--- src/rtl/mult_timing_leak_monitor.sv ---
`default_nettype none
// mult_timing_leak_monitor: per-lane start-to-done latency capture with min/max/spread
// reporting and leak/timeout flags for a group of multiplier copies. Revision 1.0
module mult_timing_leak_monitor #(
  parameter int LANES     = 2,
  parameter int CNT_WIDTH = 8,
  parameter int TIMEOUT   = 64
) (
  input  logic                 clk,
  input  logic                 rst,
  input  logic                 start,
  input  logic [LANES-1:0]     done,
  output logic                 busy,
  output logic                 result_valid,
  output logic                 leak,
  output logic                 leak_sticky,
  output logic                 timeout,
  output logic [LANES-1:0]     done_mask,
  output logic [CNT_WIDTH-1:0] lat_min,
  output logic [CNT_WIDTH-1:0] lat_max,
  output logic [CNT_WIDTH-1:0] spread
);

  localparam logic [CNT_WIDTH-1:0] TIMEOUT_CNT = CNT_WIDTH'(TIMEOUT);
  localparam logic [CNT_WIDTH-1:0] CNT_ONE     = CNT_WIDTH'(1);

  typedef enum logic [1:0] {
    IDLE   = 2'd0,
    RUN    = 2'd1,
    REPORT = 2'd2
  } state_t;

  state_t state, state_next;

  logic [CNT_WIDTH-1:0] cnt;
  logic [CNT_WIDTH-1:0] lat      [LANES];
  logic [CNT_WIDTH-1:0] lat_next [LANES];
  logic [LANES-1:0]     capture;
  logic [LANES-1:0]     mask_next;
  logic [CNT_WIDTH-1:0] min_next;
  logic [CNT_WIDTH-1:0] max_next;
  logic                 any_captured;
  logic                 all_done;
  logic                 run_exit;
  logic                 timed_out;
  logic                 leak_next;

  // Only the first high of done in a run is a capture; later highs are masked off.
  always_comb begin
    capture = '0;
    if (state == RUN) capture = done & ~done_mask;
    mask_next = done_mask | capture;
    all_done  = &mask_next;
    run_exit  = (state == RUN) && (all_done || (cnt == TIMEOUT_CNT));
    timed_out = !all_done;
  end

  always_comb begin
    for (int i = 0; i < LANES; i++) begin
      lat_next[i] = capture[i] ? cnt : lat[i];
    end
  end

  // Extremes over captured lanes only, so a timed-out lane cannot pull min to 0.
  always_comb begin
    any_captured = 1'b0;
    min_next     = '0;
    max_next     = '0;
    for (int i = 0; i < LANES; i++) begin
      if (mask_next[i]) begin
        if (!any_captured || (lat_next[i] < min_next)) min_next = lat_next[i];
        if (!any_captured || (lat_next[i] > max_next)) max_next = lat_next[i];
        any_captured = 1'b1;
      end
    end
    leak_next = timed_out || (max_next != min_next);
  end

  always_ff @(posedge clk) begin
    if (rst) state <= IDLE;
    else     state <= state_next;
  end

  always_comb begin
    state_next   = state;
    busy         = 1'b0;
    result_valid = 1'b0;
    case (state)
      IDLE:    if (start) state_next = RUN;
      RUN: begin
        busy = 1'b1;
        if (run_exit) state_next = REPORT;
      end
      REPORT: begin
        result_valid = 1'b1;
        state_next   = IDLE;
      end
      default: state_next = IDLE;
    endcase
  end

  always_ff @(posedge clk) begin
    if (rst) begin
      cnt         <= '0;
      done_mask   <= '0;
      leak        <= 1'b0;
      leak_sticky <= 1'b0;
      timeout     <= 1'b0;
      lat_min     <= '0;
      lat_max     <= '0;
      spread      <= '0;
      for (int i = 0; i < LANES; i++) lat[i] <= '0;
    end else begin
      case (state)
        IDLE: begin
          if (start) begin
            cnt       <= CNT_ONE;
            done_mask <= '0;
            leak      <= 1'b0;
            timeout   <= 1'b0;
            lat_min   <= '0;
            lat_max   <= '0;
            spread    <= '0;
            for (int i = 0; i < LANES; i++) lat[i] <= '0;
          end
        end
        RUN: begin
          done_mask <= mask_next;
          for (int i = 0; i < LANES; i++) lat[i] <= lat_next[i];
          if (run_exit) begin
            lat_min     <= min_next;
            lat_max     <= max_next;
            spread      <= max_next - min_next;
            timeout     <= timed_out;
            leak        <= leak_next;
            leak_sticky <= leak_sticky | leak_next;
          end else begin
            cnt <= cnt + CNT_ONE;
          end
        end
        default: ;
      endcase
    end
  end

endmodule
`default_nettype wire
--- config.mk ---
export PLATFORM = ihp-sg13g2
export DESIGN_NAME = mult_timing_leak_monitor
export DESIGN_NICKNAME = d
export VERILOG_FILES = /design/src/rtl/mult_timing_leak_monitor.sv
export SDC_FILE = /design/constraint.sdc
export NUM_CORES = 1
export LEC_CHECK = 0
export BUFFER_PORTS_ARGS = -buffer_cell sg13g2_buf_2
export CELL_PAD_IN_SITES_DETAIL_PLACEMENT = 2
export CELL_PAD_IN_SITES_GLOBAL_PLACEMENT = 2
export CORE_AREA = 18 18 146 149
export DETAILED_ROUTE_END_ITERATION = 8
export DIE_AREA = 0 0 164 167
export PLACE_DENSITY_LB_ADDON = 0.1
export SLEW_MARGIN = 20
export SYNTH_ARGS = -nofsm -noshare
export SYNTH_HDL_FRONTEND = slang
export SYNTH_SLANG_ARGS = --single-unit
--- constraint.sdc ---
create_clock -name clk -period 5.6 [get_ports clk]
set_input_delay 0.84 -clock clk [delete_from_list [all_inputs] [get_ports clk]]
set_output_delay 0.84 -clock clk [all_outputs]
set_load 0.02 [all_outputs]
==> flow_summary_export.csv, run 1 <==
group,metric,value,unit
outcome,status,"complete, no violations",
final_layout,area_delta_synth_final,12.1,%
synthesis,synth_ff_type,"dfrbpq_1",
detailed_routing,dr_wl_metal3,6060,µm
global_route,use_metal2,0.196,
worst_setup_path,rr_endpoint,"leak$_SDFFE_PP0P_",
worst_setup_path,critPathKind,"input pin to flip-flop",
sta,setup_viol,0,
placed_design,preCtsSetupSlack,1.91,ns
floorplan,die_y,167,µm
synthesis,ys_seq_area_frac,0.441,
global_route,grt-ovfl-total,0,
global_route,grt_first_pass_wirelength,23000,µm
flow_run,maxCapViolations,0,
detailed_routing,wl_metal2,8100,µm
worst_setup_path,cp_max_fo,8,
floorplan,tap_cells,0,
power_and_ir_drop,power_frac_clock,0.203,
detailed_routing,dr_total_vias,3117,
power_and_ir_drop,sw_frac_of_total,0.172,
global_route,metal3_usage,0.109,
floorplan,die_w,164,µm
placed_design,gp_congestion,0.461,
detailed_routing,wl_metal4,333,µm
worst_setup_path,crit_chain,"buf_2, nand3b_1, o21ai_1, a21oi_1, or4_1, nor4_2, a221oi_1, buf_1, or2_1, a22oi_1, xor2_1, nand4_1, o21ai_1, nand2_1",
synthesis,yosysMostFrequentCell,"dfrbpq_1",
detailed_routing,vias_per_cell,6.06,
power_and_ir_drop,power.internal,604,µW
sta,drv_slew,0,
detailed_routing,drt-initial-drc-count,96,
clocking,postCtsSetupBuffers,0,
worst_setup_path,r2r-start,"state[1]$_SDFFE_PP0P_",
floorplan,fp.dieArea,27400,µm²
synthesis,netlist_area,6110,µm²
clocking,cts_hold_buf,0,
floorplan,rows,34,
final_layout,layout.nets,520,
sta,period_needed,3.46,ns
worst_setup_path,rr_worst_depth,13,
worst_setup_path,crit_top_cell,"o21ai_1",
detailed_routing,drcViolationCount,0,
sta,whs,0.286,ns
worst_setup_path,cp_slowest_stage_delay,0.41,ns
worst_setup_path,cp-endpoint,"leak$_SDFFE_PP0P_",
synthesis,synth_warnings,1,
floorplan,core_area,16400,µm²
synthesis,yosysTopAreaCell,"dfrbpq_1",
hold_path,hp-class,"flip-flop to flip-flop",
final_layout,diodes,0,
global_route,track_usage,0.0743,
synthesis,synth_cells,417,
sta,hold_viol,0,
global_route,grt_pass1_vias,3422,
hold_path,hold_depth,2,
synthesis,synthTopCellsByCount,"dfrbpq_1, nand2_1, o21ai_1",
floorplan,io_pins,36,
final_layout,nFillCells,1153,
clocking,root_buffer,"buf_4",
placed_design,numPortBuffers,35,
detailed_routing,dr.pass1.iters,4,
clocking,cts.sinks,55,
worst_setup_path,startpoint_type,"input pin",
worst_setup_path,cp.required,5.73,ns
sta,timing.slew.headroom,0.787,
floorplan,start_util,0.373,
clocking,cts_tree,"built",
worst_setup_path,r2r_slack,2.53,ns
global_route,grt_antenna_before_repair,0,
sta,max_freq,289,MHz
clocking,clk_pin_slew,0.05,ns
clocking,cts_buffer_depth,2,
synthesis,synth.avg_cell_area,14.7,µm²
global_route,grt_max_degree,9,
power_and_ir_drop,power_frac_comb,0.064,
global_route,metal4_usage,0.000652,
placed_design,dp.final_hpwl,11900,µm
synthesis,yosysTopAreaCellShare,0.441,
sta,rsz0062_at_grt,"false",
sta,worst_pin_slew,0.534,ns
sta,fin_skew,0.00672,ns
final_layout,final_layout_size_suffix_gt1_frac,0.103,
global_route,busiest_layer,"Metal2",
power_and_ir_drop,p_leak,0.603,µW
detailed_routing,antenna_left,0,
detailed_routing,post_drt_wl_per_cell,28.2,µm
clocking,htree_levels,3,
worst_setup_path,endpoint_kind,"flip-flop",
detailed_routing,routed_wl,14500,µm
clocking,numCtsBuffers,9,
synthesis,ys_ff_latch,55,
synthesis,netlist_top_cells_area,"dfrbpq_1, o21ai_1, a22oi_1, nand2_1, nor2_1",
worst_setup_path,crit_path_start,"done[0]",
worst_setup_path,crit_path_top_delay_cell,"o21ai_1",
power_and_ir_drop,seqPwrFrac,0.732,
sta,setup_tns,0,ns
sta,drv_fanout,0,
power_and_ir_drop,peakVddDrop,0.00146,V
clocking,cts_resized,0,
sta,timing.final.ws_setup,2.14,ns
power_and_ir_drop,p_per_area,107,nW/µm²
power_and_ir_drop,p_switching,126,µW
clocking,clk_latency,0.25,ns
sta,fin_crit_sh,0.618,
worst_setup_path,arrival,3.59,ns
synthesis,ys_types,36,
metal layers:
layer | up-vias | share of wire
Metal1 | 1631 | -
Metal2 | 1445 | 0.56
Metal3 | 41 | 0.42
Metal4 | 0 | 0.023
Metal5 | - | 0
worst max-delay path, delay by kind of cell:
| family | cells | cell delay (ns) |
|---|---|---|
| buf+inv | 2 | 0.26 |
| xor+xnor | 1 | 0.23 |
| compound gates | 5 | 1.18 |
| simple gates | 6 | 1.05 |
how the worst min path moves through the flow:
stage                        startpoint                        to  slack, ns
3_5_place_dp    lat_max[3]$_SDFFE_PP0P_   lat_max[3]$_SDFFE_PP0P_       0.28
2_1_floorplan  lat[0][14]$_SDFFCE_PN0P_  lat[0][14]$_SDFFCE_PN0P_       0.28
6_report        lat_max[4]$_SDFFE_PP0P_   lat_max[4]$_SDFFE_PP0P_       0.29
3_3_place_gp    lat_max[3]$_SDFFE_PP0P_   lat_max[3]$_SDFFE_PP0P_       0.27
5_1_grt         lat_max[4]$_SDFFE_PP0P_   lat_max[4]$_SDFFE_PP0P_       0.31
4_1_cts         lat_max[3]$_SDFFE_PP0P_   lat_max[3]$_SDFFE_PP0P_       0.29
state kept, by name, indices dropped and copies added (netlist names):
register	count
lat	16
cnt	8
lat_max	8
lat_min	8
spread	8
done_mask	2
state	2
leak	1
leak_sticky	1
timeout	1
metrics by stage:
| step | total power (µW) | utilization | instances | area [µm²] |
|---|---|---|---|---|
| floorplan | 580 | - | 471 | 6500 |
| detailed placement | 590 | 0.409 | 504 | 6720 |
| global placement | 590 | 0.409 | 504 | 6720 |
| finish | 731 | 0.418 | 514 | 6850 |
| CTS | 736 | 0.418 | 514 | 6850 |
| global route | 759 | 0.418 | 514 | 6850 |
area by class of cell:
| cell class | count | area [µm²] | share of cell area |
|---|---|---|---|
| clock buffers | 9 | 131 | 0.0191 |
| clock inverters | 1 | 5.44 | 0.000794 |
| inverters | 33 | 185 | 0.0270 |
| multi-input cells | 308 | 2990 | 0.436 |
| flip-flops and latches | 55 | 2690 | 0.393 |
| tie cells | 55 | 399 | 0.0582 |
| repair buffers | 53 | 448 | 0.0654 |
power groups by stage:
stage                     Combinational (µW)  Sequential, µW  Clock [µW]
after global routing                    53.2             534         171
final                                   47.1             535         149
after floorplan                         37.2             543           0
after detailed placement                46.8             543           0
after global placement                  46.3             543           0
after CTS                               46.9             535         155
cells in the final DEF, fill, tap and decap left out, types with 2 or more instances in the layout:
master	count
a21o_1	10
a21oi_1	24
a21oi_2	2
a221oi_1	5
a22oi_1	38
and2_1	11
and3_1	5
buf_1	18
buf_2	35
buf_4	9
dfrbpq_1	55
inv_1	33
mux2_1	4
nand2_1	50
nand2_2	2
nand2b_1	14
nand3_1	16
nand3b_1	3
nand4_1	2
nor2_1	35
nor2b_1	2
nor3_1	4
nor4_1	3
o21ai_1	50
or2_1	5
or3_1	2
or4_1	2
tiehi	55
xnor2_1	9
xor2_1	6
cells by family (layout without fill, tap and decap cells):
family                 count (synthesis)  after routing  synth area share
other                                  1             55           0.00119
flip-flops                            55             55             0.441
multiplexers                           5              5            0.0151
buffers and inverters                 53             96            0.0686
XOR/XNOR                              15             15            0.0356
AND/OR/NAND/NOR                      159            159             0.224
AO/OA/AOI/OAI                        129            129             0.215
Note: power is estimated with default switching activity, not from simulation.
==> run 2: changes to the inputs <==
--- a/config.mk
+++ b/config.mk
@@ -8,9 +8,9 @@
 export BUFFER_PORTS_ARGS = -buffer_cell sg13g2_buf_2
 export CELL_PAD_IN_SITES_DETAIL_PLACEMENT = 2
 export CELL_PAD_IN_SITES_GLOBAL_PLACEMENT = 2
-export CORE_AREA = 18 18 146 149
+export CORE_AREA = 18 18 152 155
 export DETAILED_ROUTE_END_ITERATION = 8
-export DIE_AREA = 0 0 164 167
+export DIE_AREA = 0 0 170 173
 export PLACE_DENSITY_LB_ADDON = 0.1
 export SLEW_MARGIN = 20
 export SYNTH_ARGS = -nofsm -noshare
==> constraint.sdc (replaced) <==
create_clock -name clk -period 3 [get_ports clk]
set_input_delay 0.45 -clock clk [delete_from_list [all_inputs] [get_ports clk]]
set_output_delay 0.45 -clock clk [all_outputs]
set_load 0.02 [all_outputs]
==> run 2 against run 1 <==
Effect of this change: clock power is 87% higher; sequential power is 87% higher; cell count is 5.4% higher; register-to-register slack worse by 2.3 ns; largest power group unchanged; critical path type is now flip-flop to flip-flop; combinational power is 100% higher; critical endpoint is now spread[6]$_SDFFE_PP0P_; sequential cell count stayed put.
==> flow_summary_export.csv, run 2 (synthesized netlist as in run 1, its figures left out) <==
group,metric,value,unit
worst_setup_path,critPathKind,"flip-flop to flip-flop",
worst_setup_path,startpoint_type,"flip-flop",
power_and_ir_drop,p_switching,242,µW
floorplan,die_w,170,µm
worst_setup_path,r2r-start,"state[0]$_SDFFE_PP0P_",
detailed_routing,drcViolationCount,0,
detailed_routing,drt-initial-drc-count,144,
final_layout,final_layout_size_suffix_gt1_frac,0.105,
clocking,cts_resized,0,
power_and_ir_drop,p_leak,0.694,µW
clocking,numCtsBuffers,9,
worst_setup_path,rr_endpoint,"spread[6]$_SDFFE_PP0P_",
global_route,grt_max_degree,9,
floorplan,core_area,18200,µm²
clocking,clk_pin_slew,0.06,ns
sta,worst_pin_slew,0.566,ns
final_layout,layout.nets,548,
floorplan,io_pins,36,
clocking,root_buffer,"buf_4",
worst_setup_path,endpoint_kind,"flip-flop",
worst_setup_path,rr_worst_depth,15,
global_route,track_usage,0.0727,
worst_setup_path,r2r_slack,0.22,ns
floorplan,start_util,0.337,
final_layout,finalCoreUtilization,0.389,
global_route,grt_antenna_before_repair,0,
worst_setup_path,cp_max_fo,8,
placed_design,placed_area,6880,µm²
final_layout,design_area,7070,µm²
floorplan,die_y,173,µm
sta,max_freq,360,MHz
sta,fin_crit_sh,0.925,
clocking,htree_levels,3,
clocking,cts_buffer_depth,2,
power_and_ir_drop,sw_frac_of_total,0.176,
clocking,cts_tree,"built",
sta,setup_tns,0,ns
sta,drv_fanout,0,
power_and_ir_drop,power_frac_clock,0.203,
detailed_routing,antenna_left,0,
global_route,grt_first_pass_wirelength,24200,µm
sta,setup_viol,0,
floorplan,rows,36,
sta,period_needed,2.78,ns
worst_setup_path,arrival,2.90,ns
outcome,status,"complete, no violations",
final_layout,regMostFlops,"lat",
clocking,clk_latency,0.26,ns
placed_design,dp.final_hpwl,12700,µm
power_and_ir_drop,seqPwrFrac,0.727,
power_and_ir_drop,p_per_area,194,nW/µm²
final_layout,area_delta_synth_final,15.7,%
worst_setup_path,cp_slowest_stage_delay,0.29,ns
power_and_ir_drop,power.internal,1130,µW
detailed_routing,dr_wl_metal3,6080,µm
clocking,postCtsSetupBuffers,0,
worst_setup_path,crit_path_top_delay_cell,"a221oi_1",
sta,timing.slew.headroom,0.774,
placed_design,placed_cells,525,
final_layout,instances_no_fill,542,
final_layout,diodes,0,
detailed_routing,dr.pass1.iters,4,
power_and_ir_drop,peakVddDrop,0.00192,V
power_and_ir_drop,power_frac_comb,0.070,
sta,drv_slew,0,
hold_path,worstHoldEndpoint,"spread[4]$_SDFFE_PP0P_",
placed_design,gp_congestion,0.442,
sta,fin_skew,0.0174,ns
final_layout,largest_reg_flops,16,
floorplan,fp.dieArea,29400,µm²
hold_path,min_from,"spread[4]$_SDFFE_PP0P_",
global_route,grt_pass1_vias,3475,
detailed_routing,wl_metal4,298,µm
detailed_routing,routed_wl,15500,µm
placed_design,numPortBuffers,35,
global_route,grt-ovfl-total,0,
detailed_routing,vias_per_cell,6.04,
clocking,cts_hold_buf,0,
clocking,cts.sinks,55,
floorplan,tap_cells,0,
worst_setup_path,crit_chain,"nand2b_1, inv_4, buf_1, nand2_2, a21oi_1, a21o_1, o21ai_1, a221oi_1, buf_1, mux2_1, a221oi_1, nor2_1, a21oi_2, or3_1, nand3_1",
flow_run,maxCapViolations,0,
detailed_routing,post_drt_wl_per_cell,28.6,µm
hold_path,hold_depth,2,
final_layout,final_cell_mix,"dfrbpq_1, tiehi, o21ai_1, nand2_1, buf_1",
hold_path,hp-class,"flip-flop to flip-flop",
detailed_routing,dr_total_vias,3275,
detailed_routing,wl_metal2,9110,µm
sta,hold_viol,0,
worst_setup_path,cp.required,3.12,ns
final_layout,register_area,2690,µm²
final_layout,multi_input_area,2990,µm²
final_layout,nFillCells,1300,
[run 2: cell types whose count changed in the layout (fill, tap and decap cells not counted)]
| cell | delta |
|---|---|
| buf_1 | +24 |
| buf_2 | +3 |
| buf_4 | +1 |
[run 2: worst max-delay path by stage]
stage                     startpoint                      to  slack, ns  cells past startpoint
5_1_grt        state[0]$_SDFFE_PP0P_       leak$_SDFFE_PP0P_      -0.01                     14
6_report       state[0]$_SDFFE_PP0P_  spread[6]$_SDFFE_PP0P_       0.22                     15
3_5_place_dp                 done[0]  spread[6]$_SDFFE_PP0P_       0.07                     14
3_3_place_gp                 done[0]  spread[6]$_SDFFE_PP0P_       0.14                     14
2_1_floorplan                done[0]       leak$_SDFFE_PP0P_       0.59                     15
4_1_cts        state[0]$_SDFFE_PP0P_  spread[6]$_SDFFE_PP0P_       0.18                     14
[run 2: per-layer routing]
metal,track usage,share of wire,vias up
Metal5,0,0.00013,-
Metal4,0,0.019,2
Metal3,0.102,0.39,48
Metal2,0.199,0.59,1538
Metal1,-,-,1687
[run 2: final cells by class]
cell class              count  area share
multi-input cells         308       0.423
clock buffers               9      0.0185
flip-flops and latches     55       0.381
clock inverters             1    0.000770
tie cells                  55      0.0565
inverters                  33      0.0262
repair buffers             81      0.0939
[run 2: metrics by stage]
step	setup WS [ns]	hold WS [ns]	total power, µW
final	0.224	0.287	1370
after global routing	-0.0117	0.293	1430
after CTS	0.183	0.294	1390
after detailed placement	0.0682	0.280	1110
after global placement	0.139	0.272	1110
after floorplan	0.585	0.279	1080
[run 2: power by group through the flow]
stage	logic (µW)	registers, µW	clock network, µW
2_1_floorplan	69.3	1010	0
3_3_place_gp	92.2	1020	0
3_5_place_dp	93.3	1010	0
4_1_cts	93.9	999	293
5_1_grt	107	997	323
6_report	95.7	1000	279
[run 2: worst max-delay path: cells and delay by family, from the launching register on]
family                 cells  cell delay (ns)
and+or+nand+nor            5             0.60
DFF                        1             0.25
AOI/OAI and AO/OA          6             1.17
buffers and inverters      3             0.43
muxes                      1             0.22
